--- src/rtl/ahb_param_reg_slave_pkg.sv ---
// ---------------------------------------------------------------------------
// ahb_slv_pkg
// Shared types and constants for the parametrised AHB-Lite register slave:
//   htrans_e       - AHB transfer type encoding
//   HRESP_*        - response encodings
//   fsm_state_e    - data-phase FSM states
//   *_IDX / BASE   - register word indices
//   is_transfer()  - true for NONSEQ/SEQ (an address phase that starts a transfer)
// ---------------------------------------------------------------------------
package ahb_slv_pkg;

    typedef enum logic [1:0] {
        HTRANS_IDLE   = 2'd0,
        HTRANS_BUSY   = 2'd1,
        HTRANS_NONSEQ = 2'd2,
        HTRANS_SEQ    = 2'd3
    } htrans_e;

    localparam logic HRESP_OKAY  = 1'b0;
    localparam logic HRESP_ERROR = 1'b1;

    typedef enum logic [1:0] {
        ST_IDLE = 2'd0,
        ST_WAIT = 2'd1,
        ST_ERR1 = 2'd2,
        ST_ERR2 = 2'd3
    } fsm_state_e;

    localparam int STATUS_IDX   = 0;
    localparam int DSIZE_IDX    = 1;
    localparam int PAYLOAD_BASE = 2;

    // IDLE and BUSY never start a transfer; NONSEQ and SEQ do.
    function automatic logic is_transfer(input htrans_e trans);
        logic res;
        case (trans)
            HTRANS_NONSEQ: res = 1'b1;
            HTRANS_SEQ:    res = 1'b1;
            HTRANS_IDLE:   res = 1'b0;
            HTRANS_BUSY:   res = 1'b0;
            default:       res = 1'b0;
        endcase
        return res;
    endfunction

endpackage

--- src/rtl/ahb_param_reg_slave_byte_strobe.sv ---
// ---------------------------------------------------------------------------
// ahb_byte_strobe
// Maps a transfer size and the low address bits to a little-endian byte-enable
// vector for a DATA_W-bit bus. Sizes at or above the bus width enable all lanes.
// Ports:
//   hsize   in  3      transfer size, log2 of bytes
//   addr_lo in  LGW    byte offset within the bus word
//   strb    out NB     byte enables, bit 0 = byte lane 0 (bits 7:0)
// ---------------------------------------------------------------------------
module ahb_byte_strobe
    import ahb_slv_pkg::*;
#(
    parameter  int DATA_W = 32,
    localparam int NB     = DATA_W / 8,
    localparam int LGW    = (NB > 1) ? $clog2(NB) : 1
) (
    input  logic [2:0]     hsize,
    input  logic [LGW-1:0] addr_lo,
    output logic [NB-1:0]  strb
);

    // A lane is selected when it lies in the same naturally aligned block as the address.
    always_comb begin
        strb = {NB{1'b0}};
        for (int b = 0; b < NB; b++) begin
            strb[b] = ((LGW'(b) >> hsize) == (addr_lo >> hsize)) ? 1'b1 : 1'b0;
        end
    end

endmodule

--- src/rtl/ahb_param_reg_slave.sv ---
// ---------------------------------------------------------------------------
// ahb_param_reg_slave
// Parametrised AHB-Lite register slave exposing STATUS (RO), DATA_SIZE (RW)
// and NUM_PAYLOAD payload registers to the datapath. OKAY transfers take
// WAIT_STATES wait cycles; errors use the two-cycle ERROR response.
// Optional macro AHB_SLV_PERF_CNT_EN adds a read-only PERF word at index
// NUM_PAYLOAD+2 counting completed OKAY transfers.
// Ports:
//   hclk, hreset            clock, synchronous active-high reset
//   hsel_x, hready, hwrite  select, bus ready, write flag
//   haddr, htrans, hsize    address-phase controls
//   hwdata                  write data (data phase)
//   err_status              live datapath status, read through STATUS
//   hrdata, hready_out, hresp  slave response
//   payload                 flattened payload registers, register 0 in LSBs
//   data_size               payload byte count (saturating)
// ---------------------------------------------------------------------------
module ahb_param_reg_slave
    import ahb_slv_pkg::*;
#(
    parameter  int DATA_W      = 32,
    parameter  int ADDR_W      = 8,
    parameter  int NUM_PAYLOAD = 4,
    parameter  int WAIT_STATES = 1,
    localparam int DS_W        = $clog2(NUM_PAYLOAD * DATA_W / 8 + 1)
) (
    input  logic                          hclk,
    input  logic                          hreset,
    input  logic                          hsel_x,
    input  logic                          hready,
    input  logic                          hwrite,
    input  logic [ADDR_W-1:0]             haddr,
    input  logic [1:0]                    htrans,
    input  logic [2:0]                    hsize,
    input  logic [DATA_W-1:0]             hwdata,
    input  logic [1:0]                    err_status,
    output logic [DATA_W-1:0]             hrdata,
    output logic                          hready_out,
    output logic                          hresp,
    output logic [NUM_PAYLOAD*DATA_W-1:0] payload,
    output logic [DS_W-1:0]               data_size
);

    localparam int NB        = DATA_W / 8;
    localparam int LG        = $clog2(NB);
    localparam int LGW       = (NB > 1) ? LG : 1;
    localparam int MAX_BYTES = NUM_PAYLOAD * NB;
    localparam bit WS_NZ_C   = (WAIT_STATES > 0);

    localparam logic [2:0]        WS_C         = 3'(WAIT_STATES);
    localparam logic [2:0]        LG_C         = 3'(LG);
    localparam logic [ADDR_W-1:0] IDX_STATUS_C = ADDR_W'(STATUS_IDX);
    localparam logic [ADDR_W-1:0] IDX_DSIZE_C  = ADDR_W'(DSIZE_IDX);
    localparam logic [ADDR_W-1:0] IDX_PAY_LO_C = ADDR_W'(PAYLOAD_BASE);
    localparam logic [ADDR_W-1:0] IDX_PAY_HI_C = ADDR_W'(PAYLOAD_BASE + NUM_PAYLOAD - 1);
    localparam logic [DATA_W-1:0] MAX_W_C      = DATA_W'(MAX_BYTES);
    localparam logic [DS_W-1:0]   MAX_DS_C     = DS_W'(MAX_BYTES);
`ifdef AHB_SLV_PERF_CNT_EN
    localparam logic [ADDR_W-1:0] IDX_PERF_C   = ADDR_W'(PAYLOAD_BASE + NUM_PAYLOAD);
`endif

    fsm_state_e        state_r;
    fsm_state_e        state_nx_s;
    logic              dphase_r;
    logic [2:0]        wait_cnt_r;
    logic [ADDR_W-1:0] addr_r;
    logic              write_r;
    logic [2:0]        size_r;
    logic [DATA_W-1:0] pay_r [NUM_PAYLOAD];
    logic [DS_W-1:0]   dsize_r;

    logic              done_s;
    logic              hready_s;
    logic              accept_s;
    logic              ok_start_s;
    logic              commit_s;
    logic [ADDR_W-1:0] idx_s;
    logic [ADDR_W-1:0] idx_r_s;
    logic [ADDR_W-1:0] mask_s;
    logic              mapped_s;
    logic              ro_s;
    logic              err_s;
    logic [LGW-1:0]    addr_lo_s;
    logic [NB-1:0]     strb_s;
    logic [DATA_W-1:0] ds_old_s;
    logic [DATA_W-1:0] ds_merge_s;
    logic [DS_W-1:0]   dsize_nx_s;
    logic [DATA_W-1:0] rd_word_s;

    // The last cycle of an OKAY data phase is the one where the wait counter has run out.
    assign done_s     = dphase_r && (wait_cnt_r == WS_C);
    assign hready_s   = (state_r != ST_ERR1) && !(dphase_r && !done_s);
    assign accept_s   = hsel_x && hready && hready_s && is_transfer(htrans_e'(htrans));
    assign ok_start_s = accept_s && !err_s;
    assign commit_s   = done_s && write_r;

    assign idx_s     = haddr >> LG;
    assign idx_r_s   = addr_r >> LG;
    assign mask_s    = ADDR_W'((32'd1 << hsize) - 32'd1);
    assign addr_lo_s = LGW'(addr_r & ADDR_W'(NB - 1));

    assign hready_out = hready_s;
    assign hresp      = ((state_r == ST_ERR1) || (state_r == ST_ERR2)) ? HRESP_ERROR : HRESP_OKAY;
    assign hrdata     = (done_s && !write_r) ? rd_word_s : {DATA_W{1'b0}};
    assign data_size  = dsize_r;

    for (genvar g = 0; g < NUM_PAYLOAD; g++) begin : g_flat
        assign payload[g*DATA_W +: DATA_W] = pay_r[g];
    end

    ahb_byte_strobe #(
        .DATA_W (DATA_W)
    ) u_strobe (
        .hsize   (size_r),
        .addr_lo (addr_lo_s),
        .strb    (strb_s)
    );

    // Address-phase decode: is the word mapped, and is it read-only.
    always_comb begin
        mapped_s = 1'b0;
        ro_s     = 1'b0;
        if (idx_s == IDX_STATUS_C) begin
            mapped_s = 1'b1;
            ro_s     = 1'b1;
        end else if (idx_s == IDX_DSIZE_C) begin
            mapped_s = 1'b1;
        end else if ((idx_s >= IDX_PAY_LO_C) && (idx_s <= IDX_PAY_HI_C)) begin
            mapped_s = 1'b1;
`ifdef AHB_SLV_PERF_CNT_EN
        end else if (idx_s == IDX_PERF_C) begin
            mapped_s = 1'b1;
            ro_s     = 1'b1;
`endif
        end else begin
            mapped_s = 1'b0;
            ro_s     = 1'b0;
        end
    end

    // Any of these at accept turns the transfer into an ERROR response.
    always_comb begin
        err_s = !mapped_s
             || (hwrite && ro_s)
             || (hsize > LG_C)
             || ((haddr & mask_s) != {ADDR_W{1'b0}});
    end

    // Next-state logic; an accept is only possible in cycles where we drive hready_out high.
    always_comb begin
        state_nx_s = state_r;
        case (state_r)
            ST_ERR1: begin
                state_nx_s = ST_ERR2;
            end
            ST_IDLE, ST_WAIT, ST_ERR2: begin
                if (accept_s) begin
                    if (err_s) begin
                        state_nx_s = ST_ERR1;
                    end else if (WS_NZ_C) begin
                        state_nx_s = ST_WAIT;
                    end else begin
                        state_nx_s = ST_IDLE;
                    end
                end else if (hready_s) begin
                    state_nx_s = ST_IDLE;
                end else begin
                    state_nx_s = state_r;
                end
            end
            default: begin
                state_nx_s = ST_IDLE;
            end
        endcase
    end

    // State register plus registered address-phase controls and wait counter.
    always_ff @(posedge hclk) begin
        if (hreset) begin
            state_r    <= ST_IDLE;
            dphase_r   <= 1'b0;
            wait_cnt_r <= 3'd0;
            addr_r     <= {ADDR_W{1'b0}};
            write_r    <= 1'b0;
            size_r     <= 3'd0;
        end else begin
            state_r <= state_nx_s;
            if (ok_start_s) begin
                dphase_r   <= 1'b1;
                wait_cnt_r <= 3'd0;
                addr_r     <= haddr;
                write_r    <= hwrite;
                size_r     <= hsize;
            end else if (done_s) begin
                dphase_r   <= 1'b0;
                wait_cnt_r <= 3'd0;
            end else if (dphase_r) begin
                wait_cnt_r <= wait_cnt_r + 3'd1;
            end
        end
    end

    // DATA_SIZE write value: byte-merge onto the current value, then saturate.
    always_comb begin
        ds_old_s   = DATA_W'(dsize_r);
        ds_merge_s = ds_old_s;
        for (int b = 0; b < NB; b++) begin
            ds_merge_s[8*b +: 8] = strb_s[b] ? hwdata[8*b +: 8] : ds_old_s[8*b +: 8];
        end
        if (ds_merge_s > MAX_W_C) begin
            dsize_nx_s = MAX_DS_C;
        end else begin
            dsize_nx_s = ds_merge_s[DS_W-1:0];
        end
    end

    // Register file writes happen only on the completion cycle of an OKAY write.
    always_ff @(posedge hclk) begin
        if (hreset) begin
            for (int k = 0; k < NUM_PAYLOAD; k++) begin
                pay_r[k] <= {DATA_W{1'b0}};
            end
            dsize_r <= {DS_W{1'b0}};
        end else if (commit_s) begin
            for (int k = 0; k < NUM_PAYLOAD; k++) begin
                for (int b = 0; b < NB; b++) begin
                    if ((idx_r_s == ADDR_W'(PAYLOAD_BASE + k)) && strb_s[b]) begin
                        pay_r[k][8*b +: 8] <= hwdata[8*b +: 8];
                    end
                end
            end
            if (idx_r_s == IDX_DSIZE_C) begin
                dsize_r <= dsize_nx_s;
            end
        end
    end

`ifdef AHB_SLV_PERF_CNT_EN
    logic [DATA_W-1:0] perf_cnt_r;

    // Completed OKAY transfers, wrapping naturally at all-ones.
    always_ff @(posedge hclk) begin
        if (hreset) begin
            perf_cnt_r <= {DATA_W{1'b0}};
        end else if (done_s) begin
            perf_cnt_r <= perf_cnt_r + {{(DATA_W-1){1'b0}}, 1'b1};
        end
    end
`endif

    // Read mux on the registered index; STATUS passes err_status straight through.
    always_comb begin
        rd_word_s = {DATA_W{1'b0}};
        if (idx_r_s == IDX_STATUS_C) begin
            rd_word_s = DATA_W'(err_status);
        end else if (idx_r_s == IDX_DSIZE_C) begin
            rd_word_s = DATA_W'(dsize_r);
`ifdef AHB_SLV_PERF_CNT_EN
        end else if (idx_r_s == IDX_PERF_C) begin
            rd_word_s = perf_cnt_r;
`endif
        end else begin
            for (int k = 0; k < NUM_PAYLOAD; k++) begin
                rd_word_s = (idx_r_s == ADDR_W'(PAYLOAD_BASE + k)) ? pay_r[k] : rd_word_s;
            end
        end
    end

endmodule

--- config.mk ---
export PLATFORM = asap7
export DESIGN_NAME = ahb_param_reg_slave
export DESIGN_NICKNAME = d
export VERILOG_FILES = /design/src/rtl/ahb_param_reg_slave_pkg.sv /design/src/rtl/ahb_param_reg_slave_byte_strobe.sv /design/src/rtl/ahb_param_reg_slave.sv
export SDC_FILE = /design/constraint.sdc
export NUM_CORES = 1
export LEC_CHECK = 0
export BUFFER_PORTS_ARGS = -buffer_cell BUFx2_ASAP7_75t_R
export CAP_MARGIN = 10
export CORE_MARGIN = 1
export CORE_UTILIZATION = 50
export CORNER = WC
export DETAILED_ROUTE_END_ITERATION = 16
export PLACE_DENSITY = 0.88
export SYNTH_ARGS = -nofsm -noshare
export SYNTH_HDL_FRONTEND = slang
export SYNTH_HIERARCHICAL = 1
export SYNTH_MINIMUM_KEEP_SIZE = 0
export SYNTH_SLANG_ARGS = --single-unit
--- constraint.sdc ---
# times in ps, capacitances in fF
create_clock -name hclk -period 620 [get_ports hclk]
set_input_delay 124 -clock hclk [delete_from_list [all_inputs] [get_ports hclk]]
set_output_delay 124 -clock hclk [all_outputs]
set_load 5 [all_outputs]
==> results of run 1 <==
routing by layer:
metal,vias to the layer above,track usage [%]
M7,-,0
M6,0,0
M5,0,2.835
M4,123,3.296
M3,669,22.52
M2,4868,25.54
M1,3463,-
cell type report:
class	count	area [um2]	area share, %
timing repair buffer	261	21.29	15.07
clock inverter	10	0.9769	0.6917
tap	112	3.266	2.313
multi-input combinational	494	58.89	41.70
inverter	184	8.121	5.751
sequential	151	44.05	31.19
clock buffer	22	4.636	3.283
where the power goes:
part	leakage, nW	switching, W	internal, W	total, W
clock network	113	0.0000947	0.000130	0.000225
logic	1600	0.0000139	0.00000652	0.0000220
registers	378	0.000000134	0.000227	0.000228
registers in the layout, summed over array words and instances, names as in the netlist:
signal	count
pay_r	128
addr_r	8
data_size	5
size_r	3
wait_cnt_r	3
state_r	2
dphase_r	1
write_r	1
per-stage QoR:
stage / hold WS (ps) / util, % / setup WS (ps) / total power [W] / cells
6_report: 39.33 / 60.90 / 3.723 / 0.0004751 / 1234
5_1_grt: 33.78 / 60.90 / -11.69 / 0.0004839 / 1234
4_1_cts: 35.79 / 60.34 / 0.1149 / 0.0004763 / 1227
3_5_place_dp: 82.79 / 56.60 / 43.37 / 0.0002573 / 1173
3_3_place_gp: 81.03 / 56.60 / 49.24 / 0.0002571 / 1173
2_1_floorplan: 77.64 / - / 91.55 / 0.0002490 / 906
cells by family after synthesis:
logic type      Yosys count  synth area share (%)
compound gates          270                 25.98
simple gates            221                 22.96
buf+inv                 263                 13.84
xor+xnor                  1                0.1351
flops                   151                 37.08
worst max-delay path by stage:
stage | start | endpoint | slack, ps
2_1_floorplan | addr_r[4] | hrdata[21] | 92
3_3_place_gp | hreset | pay_r[1][30] | 49
3_5_place_dp | hreset | pay_r[1][31] | 43
4_1_cts | addr_r[6] | hrdata[18] | 0.1
5_1_grt | addr_r[5] | hrdata[14] | -12
6_report | addr_r[5] | hrdata[22] | 4
synthesized netlist by cell type, types with 11 or more instances:
cell	number
INVx1	182
DFFHQNx1	151
AO21x1	133
NOR3x1	96
OR3x1	42
BUFx2	41
OAI21x1	35
AOI221x1	27
AOI22x1	26
NAND2x1	20
AND3x1	16
BUFx3	15
AND2x2	12
AOI21x1	12
BUFx6f	12
OA211x2	11
OR4x1	11
worst max-delay path, cell delays in order (launching register included):
cell and delay (ps):
DFFHQNx1 92, AND3x4 51, AND4x2 80, AO22x1 54
OA211x2 45, BUFx2 44
timing repair:
item / 4_1_cts / 5_1_grt
gates resized for setup: 42 / 32
setup buffers: 18 / 4
endpoints found under the setup margin: 32 / 32
gates cloned: 4 / 3
pin swaps: 5 / 21
endpoints found under the hold margin: 0 / 0
hold buffers: 0 / 0
==> flow_summary.json, run 1 <==
{
  "cap_viol_max_count": 0,
  "tns_ps": 0,
  "layout_common_cells": "BUFx2 (207), INVx1 (181), DFFHQNx1 (150)",
  "dieArea_um2": 303.1,
  "row_count": 56,
  "grt_pass1_vias": 8517,
  "wl_m4_um": 343,
  "syn_inst": 906,
  "r2r_end": "pay_r[1][28]",
  "grtUsageTotal_pct": 11.13,
  "synth_seq_cells": 151,
  "final_antenna_net_count": 0,
  "period_needed_ps": 616.3,
  "endpoint_kind": "output pin",
  "synth_area_per_cell_um2": 0.1311,
  "reg2reg_from": "wait_cnt_r[0]",
  "p_leak_nw": 2092,
  "area_delta_synth_final_pct": 18.93,
  "outcome": "finished clean",
  "synth.area.top_cells": "DFFHQNx1 (37%), NOR3x1 (13%), AO21x1 (9.8%), INVx1 (6.7%), AOI221x1 (4.6%)",
  "io_pins": 219,
  "portBuffers": 217,
  "grt_setup_unrepaired": "yes",
  "place_congestion": 0.5578,
  "postPlaceCellArea_um2": 131.2,
  "hold_path_class": "input port to flip-flop",
  "clkTransAtPathRegs_ps": 26,
  "fmax_mhz": 1623,
  "vias": 9123,
  "place_hpwl_um": 2013,
  "r2r_cells": 5,
  "start_util_pct": 51.21,
  "yosys_warnings": 33,
  "synth.largest_area_cell": "DFFHQNx1",
  "synth_flop_cell": "DFFHQNx1",
  "hold_viol_final": 0,
  "ys_types": 34,
  "slew_headroom_pct": 14.85,
  "ctsRootBufferMaster": "BUFx4",
  "worst_pin_slew_ps": 272.5,
  "clock_latency_ps": 124,
  "vias_per_cell": 7.393,
  "power-per-cell-area_mw_per_mm2": 3364,
  "cts_sinks": 151,
  "drt_first_iter_violations": 226,
  "wl_per_cell_um": 2.345,
  "wl_m3_um": 1410,
  "holdPathEnd": "pay_r[0][11]",
  "period_share_pct": 99.40,
  "worstSetupStartpointType": "flip-flop",
  "drtPass1Iterations": 4,
  "setup-violations-final": 0,
  "finClkSkew_ps": 9.837,
  "tritoncts": "done",
  "async_reset_ff_share_pct": 0,
  "drt-total-wl_um": 2894,
  "top_layer": "M5",
  "grt_pass1_wl_um": 4350,
  "synth_nets": 958,
  "required_ps": 496,
  "drc": 0,
  "final_area_um2": 141.2,
  "ir_drop_v": 0.002248,
  "die_x_um": 17.41,
  "synthesis.area_um2": 118.7,
  "fillers": 1141,
  "crit_type": "flip-flop to output pin",
  "whs_path_depth": 3,
  "finalNetCount": 1161,
  "r2r_slack_ps": 51,
  "drive_gt1_share_pct": 31.73,
  "wl_m2_um": 1040,
  "critPathMaxFanout": 4,
  "fp.coreArea_um2": 231.9,
  "die-height_um": 17.41,
  "layout_commonest_cell": "BUFx2",
  "overflow": 0,
  "grt_max_degree": 68,
  "cts.htree.levels": 4,
  "cts_buffers": 17,
  "diodes": 0,
  "critPathArrivalTime_ps": 492,
  "seq_area_frac_synth_pct": 37.08,
  "worstHoldStart": "hwdata[11]",
  "finalMaxSlewViolations": 0,
  "synthDominantCellAreaShare_pct": 37.08,
  "clockBufferDepth": 2
}
Power figures use the tool's default switching activity.
==> run 2: changes to the inputs <==
SETUP_SLACK_MARGIN = 15.0   (was not set)
clock period = 649 ps   (was 620 ps; I/O delays follow)
==> run 2 against run 1 <==
Non-clock buffer count is 10 lower. First-iteration DRC count decreased by 32%. Final cell count decreased by 0.89%. Combinational power fell by 5%. Global-route usage down 0.30 points. Sequential power shrank 4%. Sequential cell count did not move.
==> flow_summary.json, run 2 (synthesis gave the netlist of run 1 again) <==
{
  "outcome": "finished clean",
  "cts_sinks": 151,
  "hold_viol_final": 0,
  "drc": 0,
  "diodes": 0,
  "wl_per_cell_um": 2.281,
  "max_flop_register": "pay_r",
  "die_x_um": 17.41,
  "fillers": 1130,
  "wl_m2_um": 1026,
  "place_congestion": 0.5540,
  "dieArea_um2": 303.1,
  "finalNetCount": 1150,
  "wl_m3_um": 1359,
  "row_count": 56,
  "finClkSkew_ps": 9.292,
  "ctsRootBufferMaster": "BUFx4",
  "grt_pass1_wl_um": 4233,
  "final_area_um2": 139.4,
  "ir_drop_v": 0.001529,
  "holdBufCountCts": 0,
  "wl_m4_um": 303,
  "drt_first_iter_violations": 154,
  "power-per-cell-area_mw_per_mm2": 3185,
  "hold-worst-slack_ps": 44.46,
  "setup-violations-final": 0,
  "grt_pass1_vias": 8391,
  "clkTransAtPathRegs_ps": 25,
  "period_needed_ps": 636.2,
  "start_util_pct": 51.21,
  "io_pins": 219,
  "critPathMaxFanout": 22,
  "critPathArrivalTime_ps": 506,
  "finalMaxSlewViolations": 0,
  "period_share_pct": 98.03,
  "final_antenna_net_count": 0,
  "portBuffers": 217,
  "crit_type": "flip-flop to output pin",
  "layout_common_cells": "BUFx2 (218), INVx1 (182), DFFHQNx1 (150)",
  "postPlaceCellArea_um2": 131.4,
  "worst_pin_slew_ps": 242.5,
  "hold_path_class": "input port to flip-flop",
  "p_leak_nw": 2018,
  "fmax_mhz": 1572,
  "clock_latency_ps": 124,
  "die-height_um": 17.41,
  "overflow": 0,
  "layout_commonest_cell": "BUFx2",
  "cts.htree.levels": 4,
  "worstSetupStartpointType": "flip-flop",
  "required_ps": 519,
  "area_delta_synth_final_pct": 17.40,
  "endpoint_kind": "output pin",
  "place_hpwl_um": 2067,
  "slew_headroom_pct": 24.23,
  "tritoncts": "done",
  "grt_max_degree": 58,
  "fp.coreArea_um2": 231.9,
  "vias_per_cell": 7.248,
  "grt_setup_unrepaired": "yes",
  "cts_buffers": 17,
  "vias": 8864,
  "clockBufferDepth": 2,
  "drt-total-wl_um": 2790,
  "cap_viol_max_count": 0,
  "largest_reg_flops": 128,
  "grtUsageTotal_pct": 10.83,
  "drtPass1Iterations": 4,
  "drive_gt1_share_pct": 30.87
}
[run 2: cell count changes in the layout (fill, tap and decap cells not counted), moves of 2 or more]
cell and change:
INVx6 -2, BUFx5 +2, BUFx3 -20, BUFx8 -2
BUFx2 +11
[run 2: power breakdown]
| group | internal (W) | total, W | switching [W] |
|---|---|---|---|
| Sequential | 0.000217 | 0.000218 | 0.000000130 |
| Combinational | 0.00000617 | 0.0000209 | 0.0000132 |
| Clock | 0.000116 | 0.000205 | 0.0000894 |
[run 2: area by class of cell]
class | instances | area (um2) | area share (%)
Sequential cell | 151 | 44.05 | 31.60
Inverter | 184 | 8.106 | 5.815
Clock inverter | 11 | 1.239 | 0.8890
Clock buffer | 21 | 4.287 | 3.075
Timing Repair Buffer | 251 | 19.79 | 14.19
Tap cell | 112 | 3.266 | 2.343
Multi-Input combinational cell | 493 | 58.67 | 42.09
[run 2: routing by layer]
metal | vias to the layer above | part of all wire [%] | global-route usage [%]
M7 | - | 0 | 0
M6 | 0 | 0 | 0
M5 | 0 | 3.6 | 2.968
M4 | 121 | 11 | 3.464
M3 | 584 | 49 | 22.02
M2 | 4720 | 37 | 24.28
M1 | 3439 | - | -
[run 2: worst paths after layout]
kind / slack, ps / cells after the start / to / from
hold / removal: 44 / 3 / pay_r[0][13] / hwdata[13]
setup reg to reg: 88 / 5 / pay_r[1][28] / wait_cnt_r[0]
setup / recovery: 13 / 6 / hrdata[1] / addr_r[2]
hold reg to reg: 82 / 1 / size_r[2] / size_r[2]
[run 2: through the flow]
| stage | total power, W | TNS (ps) | std cells | setup slack (ps) | utilization [%] |
|---|---|---|---|---|---|
| 6_report | 0.0004440 | 0 | 1223 | 12.78 | 60.12 |
| 5_1_grt | 0.0004526 | -5.350 | 1223 | -2.264 | 60.12 |
| 4_1_cts | 0.0004454 | 0 | 1219 | 11.43 | 59.71 |
| 3_5_place_dp | 0.0002460 | 0 | 1176 | 68.79 | 56.65 |
| 3_3_place_gp | 0.0002458 | 0 | 1176 | 78.73 | 56.65 |
| 2_1_floorplan | 0.0002379 | 0 | 906 | 114.8 | - |
[run 2: critical path, cell delays in order (launching register included)]
cell and delay, ps:
DFFHQNx2 112, BUFx5 68, AND2x2 42, AO21x1 36, OA222x2 52, AOI21x1 18
BUFx2 48
[run 2: repair_timing]
action,CTS,global route
cloned,2,2
gates resized for setup,18,30
setup endpoints to repair,32,32
pin swaps,3,8
setup buffers,9,2
hold endpoints to repair,0,0
==> run 3: changes to the inputs <==
CTS_BUF_LIST = BUFx16f_ASAP7_75t_R   (was not set)
==> run 3 against run 2 <==
Combinational power barely moved. Clock skew fell by 1.8 ps. Worst setup slack gained 23 ps. Critical path type unchanged. Register-to-register slack gained 4 ps. Fmax rose by 3.8%. Largest cell class unchanged. Clock power rose by 25%.
==> flow_summary.json, run 3 (synthesis gave the netlist of run 1 again) <==
{
  "outcome": "finished clean",
  "hold_viol_final": 0,
  "clockBufferDepth": 2,
  "vias_per_cell": 7.264,
  "die-height_um": 17.41,
  "whs_path_depth": 1,
  "clkTransAtPathRegs_ps": 18,
  "layout_common_cells": "BUFx2 (229), INVx1 (183), DFFHQNx1 (150)",
  "endpoint_kind": "output pin",
  "power_w": 0.0004965,
  "fmax_mhz": 1631,
  "power.switching_w": 0.0001133,
  "place_congestion": 0.5540,
  "ctsRootBufferMaster": "BUFx16f",
  "drtPass1Iterations": 4,
  "wl_per_cell_um": 2.238,
  "power-per-cell-area_mw_per_mm2": 3571,
  "portBuffers": 217,
  "cts.htree.levels": 4,
  "worst_pin_slew_ps": 241.5,
  "power.share.clock_pct": 51.6,
  "largest_reg_flops": 128,
  "finalNetCount": 1138,
  "diodes": 0,
  "hold_path_class": "flip-flop to flip-flop",
  "area_delta_synth_final_pct": 17.10,
  "drc": 0,
  "finalMaxSlewViolations": 0,
  "required_ps": 519,
  "drt_first_iter_violations": 175,
  "grt_max_degree": 58,
  "fp.coreArea_um2": 231.9,
  "finClkSkew_ps": 7.476,
  "tritoncts": "done",
  "wl_m3_um": 1322,
  "period_needed_ps": 613.2,
  "grt_setup_unrepaired": "no",
  "crit_start": "addr_r[5]",
  "p_leak_nw": 1983,
  "swShare_pct": 22.83,
  "dieArea_um2": 303.1,
  "die_x_um": 17.41,
  "slew_headroom_pct": 24.54,
  "setup-violations-final": 0,
  "worstHoldStart": "size_r[2]",
  "io_pins": 219,
  "overflow": 0,
  "p_seq_share_pct": 44.2,
  "place_hpwl_um": 2067,
  "grtUsageTotal_pct": 10.69,
  "critPathMaxFanout": 18,
  "grt_pass1_vias": 8373,
  "placed_cells": 1176,
  "start_util_pct": 51.21,
  "clock_latency_ps": 82,
  "ir_drop_v": 0.002650,
  "fin_cells": 1211,
  "cts_sinks": 151,
  "r2r_cells": 5,
  "cts_buffers": 17,
  "fillers": 1119,
  "critPathArrivalTime_ps": 483,
  "drt-total-wl_um": 2710,
  "layout_commonest_cell": "BUFx2",
  "tns_ps": 0,
  "p_int_w": 0.0003812,
  "row_count": 56,
  "cap_viol_max_count": 0,
  "p_comb_share_pct": 4.2,
  "reg2reg_from": "wait_cnt_r[0]",
  "grt_pass1_wl_um": 4194,
  "final_antenna_net_count": 0,
  "max_flop_register": "pay_r",
  "vias": 8797,
  "drive_gt1_share_pct": 29.75,
  "wl_m2_um": 988,
  "worstSetupStartpointType": "flip-flop",
  "crit_type": "flip-flop to output pin",
  "wl_m4_um": 294,
  "period_share_pct": 94.48
}
==> run 3: routing by layer <==
layer	part of all wire, %	vias to the layer above	global-route usage (%)
M7	0	-	0
M5	3.8	0	3.035
M3	49	587	21.96
M4	11	128	3.335
M6	0	0	0
M2	36	4669	23.69
M1	-	3413	-
==> run 3: layout make-up <==
type	count	area, um2	area share (%)
Clock buffer	18	5.774	4.152
Clock inverter	14	1.400	1.007
Inverter	184	8.077	5.809
Multi-Input combinational cell	492	58.33	41.95
Sequential cell	151	44.05	31.68
Tap cell	112	3.266	2.349
Timing Repair Buffer	240	18.15	13.05
==> run 3: per-stage QoR <==
stage	hold WS, ps	utilization (%)	instance area [um2]	setup WS [ps]
global route	87.51	59.97	139.0	18.30
CTS	83.67	59.94	139.0	15.45
floorplan	77.64	-	118.7	114.8
finish	83.02	59.97	139.0	35.84
detailed placement	80.43	56.65	131.4	68.79
global placement	81.03	56.65	131.4	78.73
==> run 3: path summary, 6_finish.rpt <==
kind	slack [ps]	end
hold / removal	83	size_r[2]
setup / recovery	36	hrdata[23]
hold reg to reg	83	size_r[2]
setup reg to reg	92	pay_r[1][28]
==> run 3: power groups by stage <==
stage	sequential [W]	combinational, W	clock [W]
floorplan	0.000225	0.0000126	0
global placement	0.000225	0.0000204	0
detailed placement	0.000225	0.0000207	0
CTS	0.000219	0.0000208	0.000258
global route	0.000219	0.0000217	0.000265
finish	0.000219	0.0000208	0.000256
==> run 3: what timing repair did <==
| action | in CTS | in global routing |
|---|---|---|
| endpoints found under the setup margin | 26 | 19 |
| setup buffers | 3 | 0 |
| resized for setup | 5 | 3 |
| gates cloned | 0 | 0 |
| pin swaps | 1 | 0 |
| hold endpoints to repair | 0 | 0 |
| hold buffers | 0 | 0 |
==> run 3: critical path: stages (launching register included) <==
cell      delay, ps
DFFHQNx1         92
AND4x2           77
NAND2x2          48
BUFx4f           60
AO21x1           43
AOI221x1         23
BUFx2            50
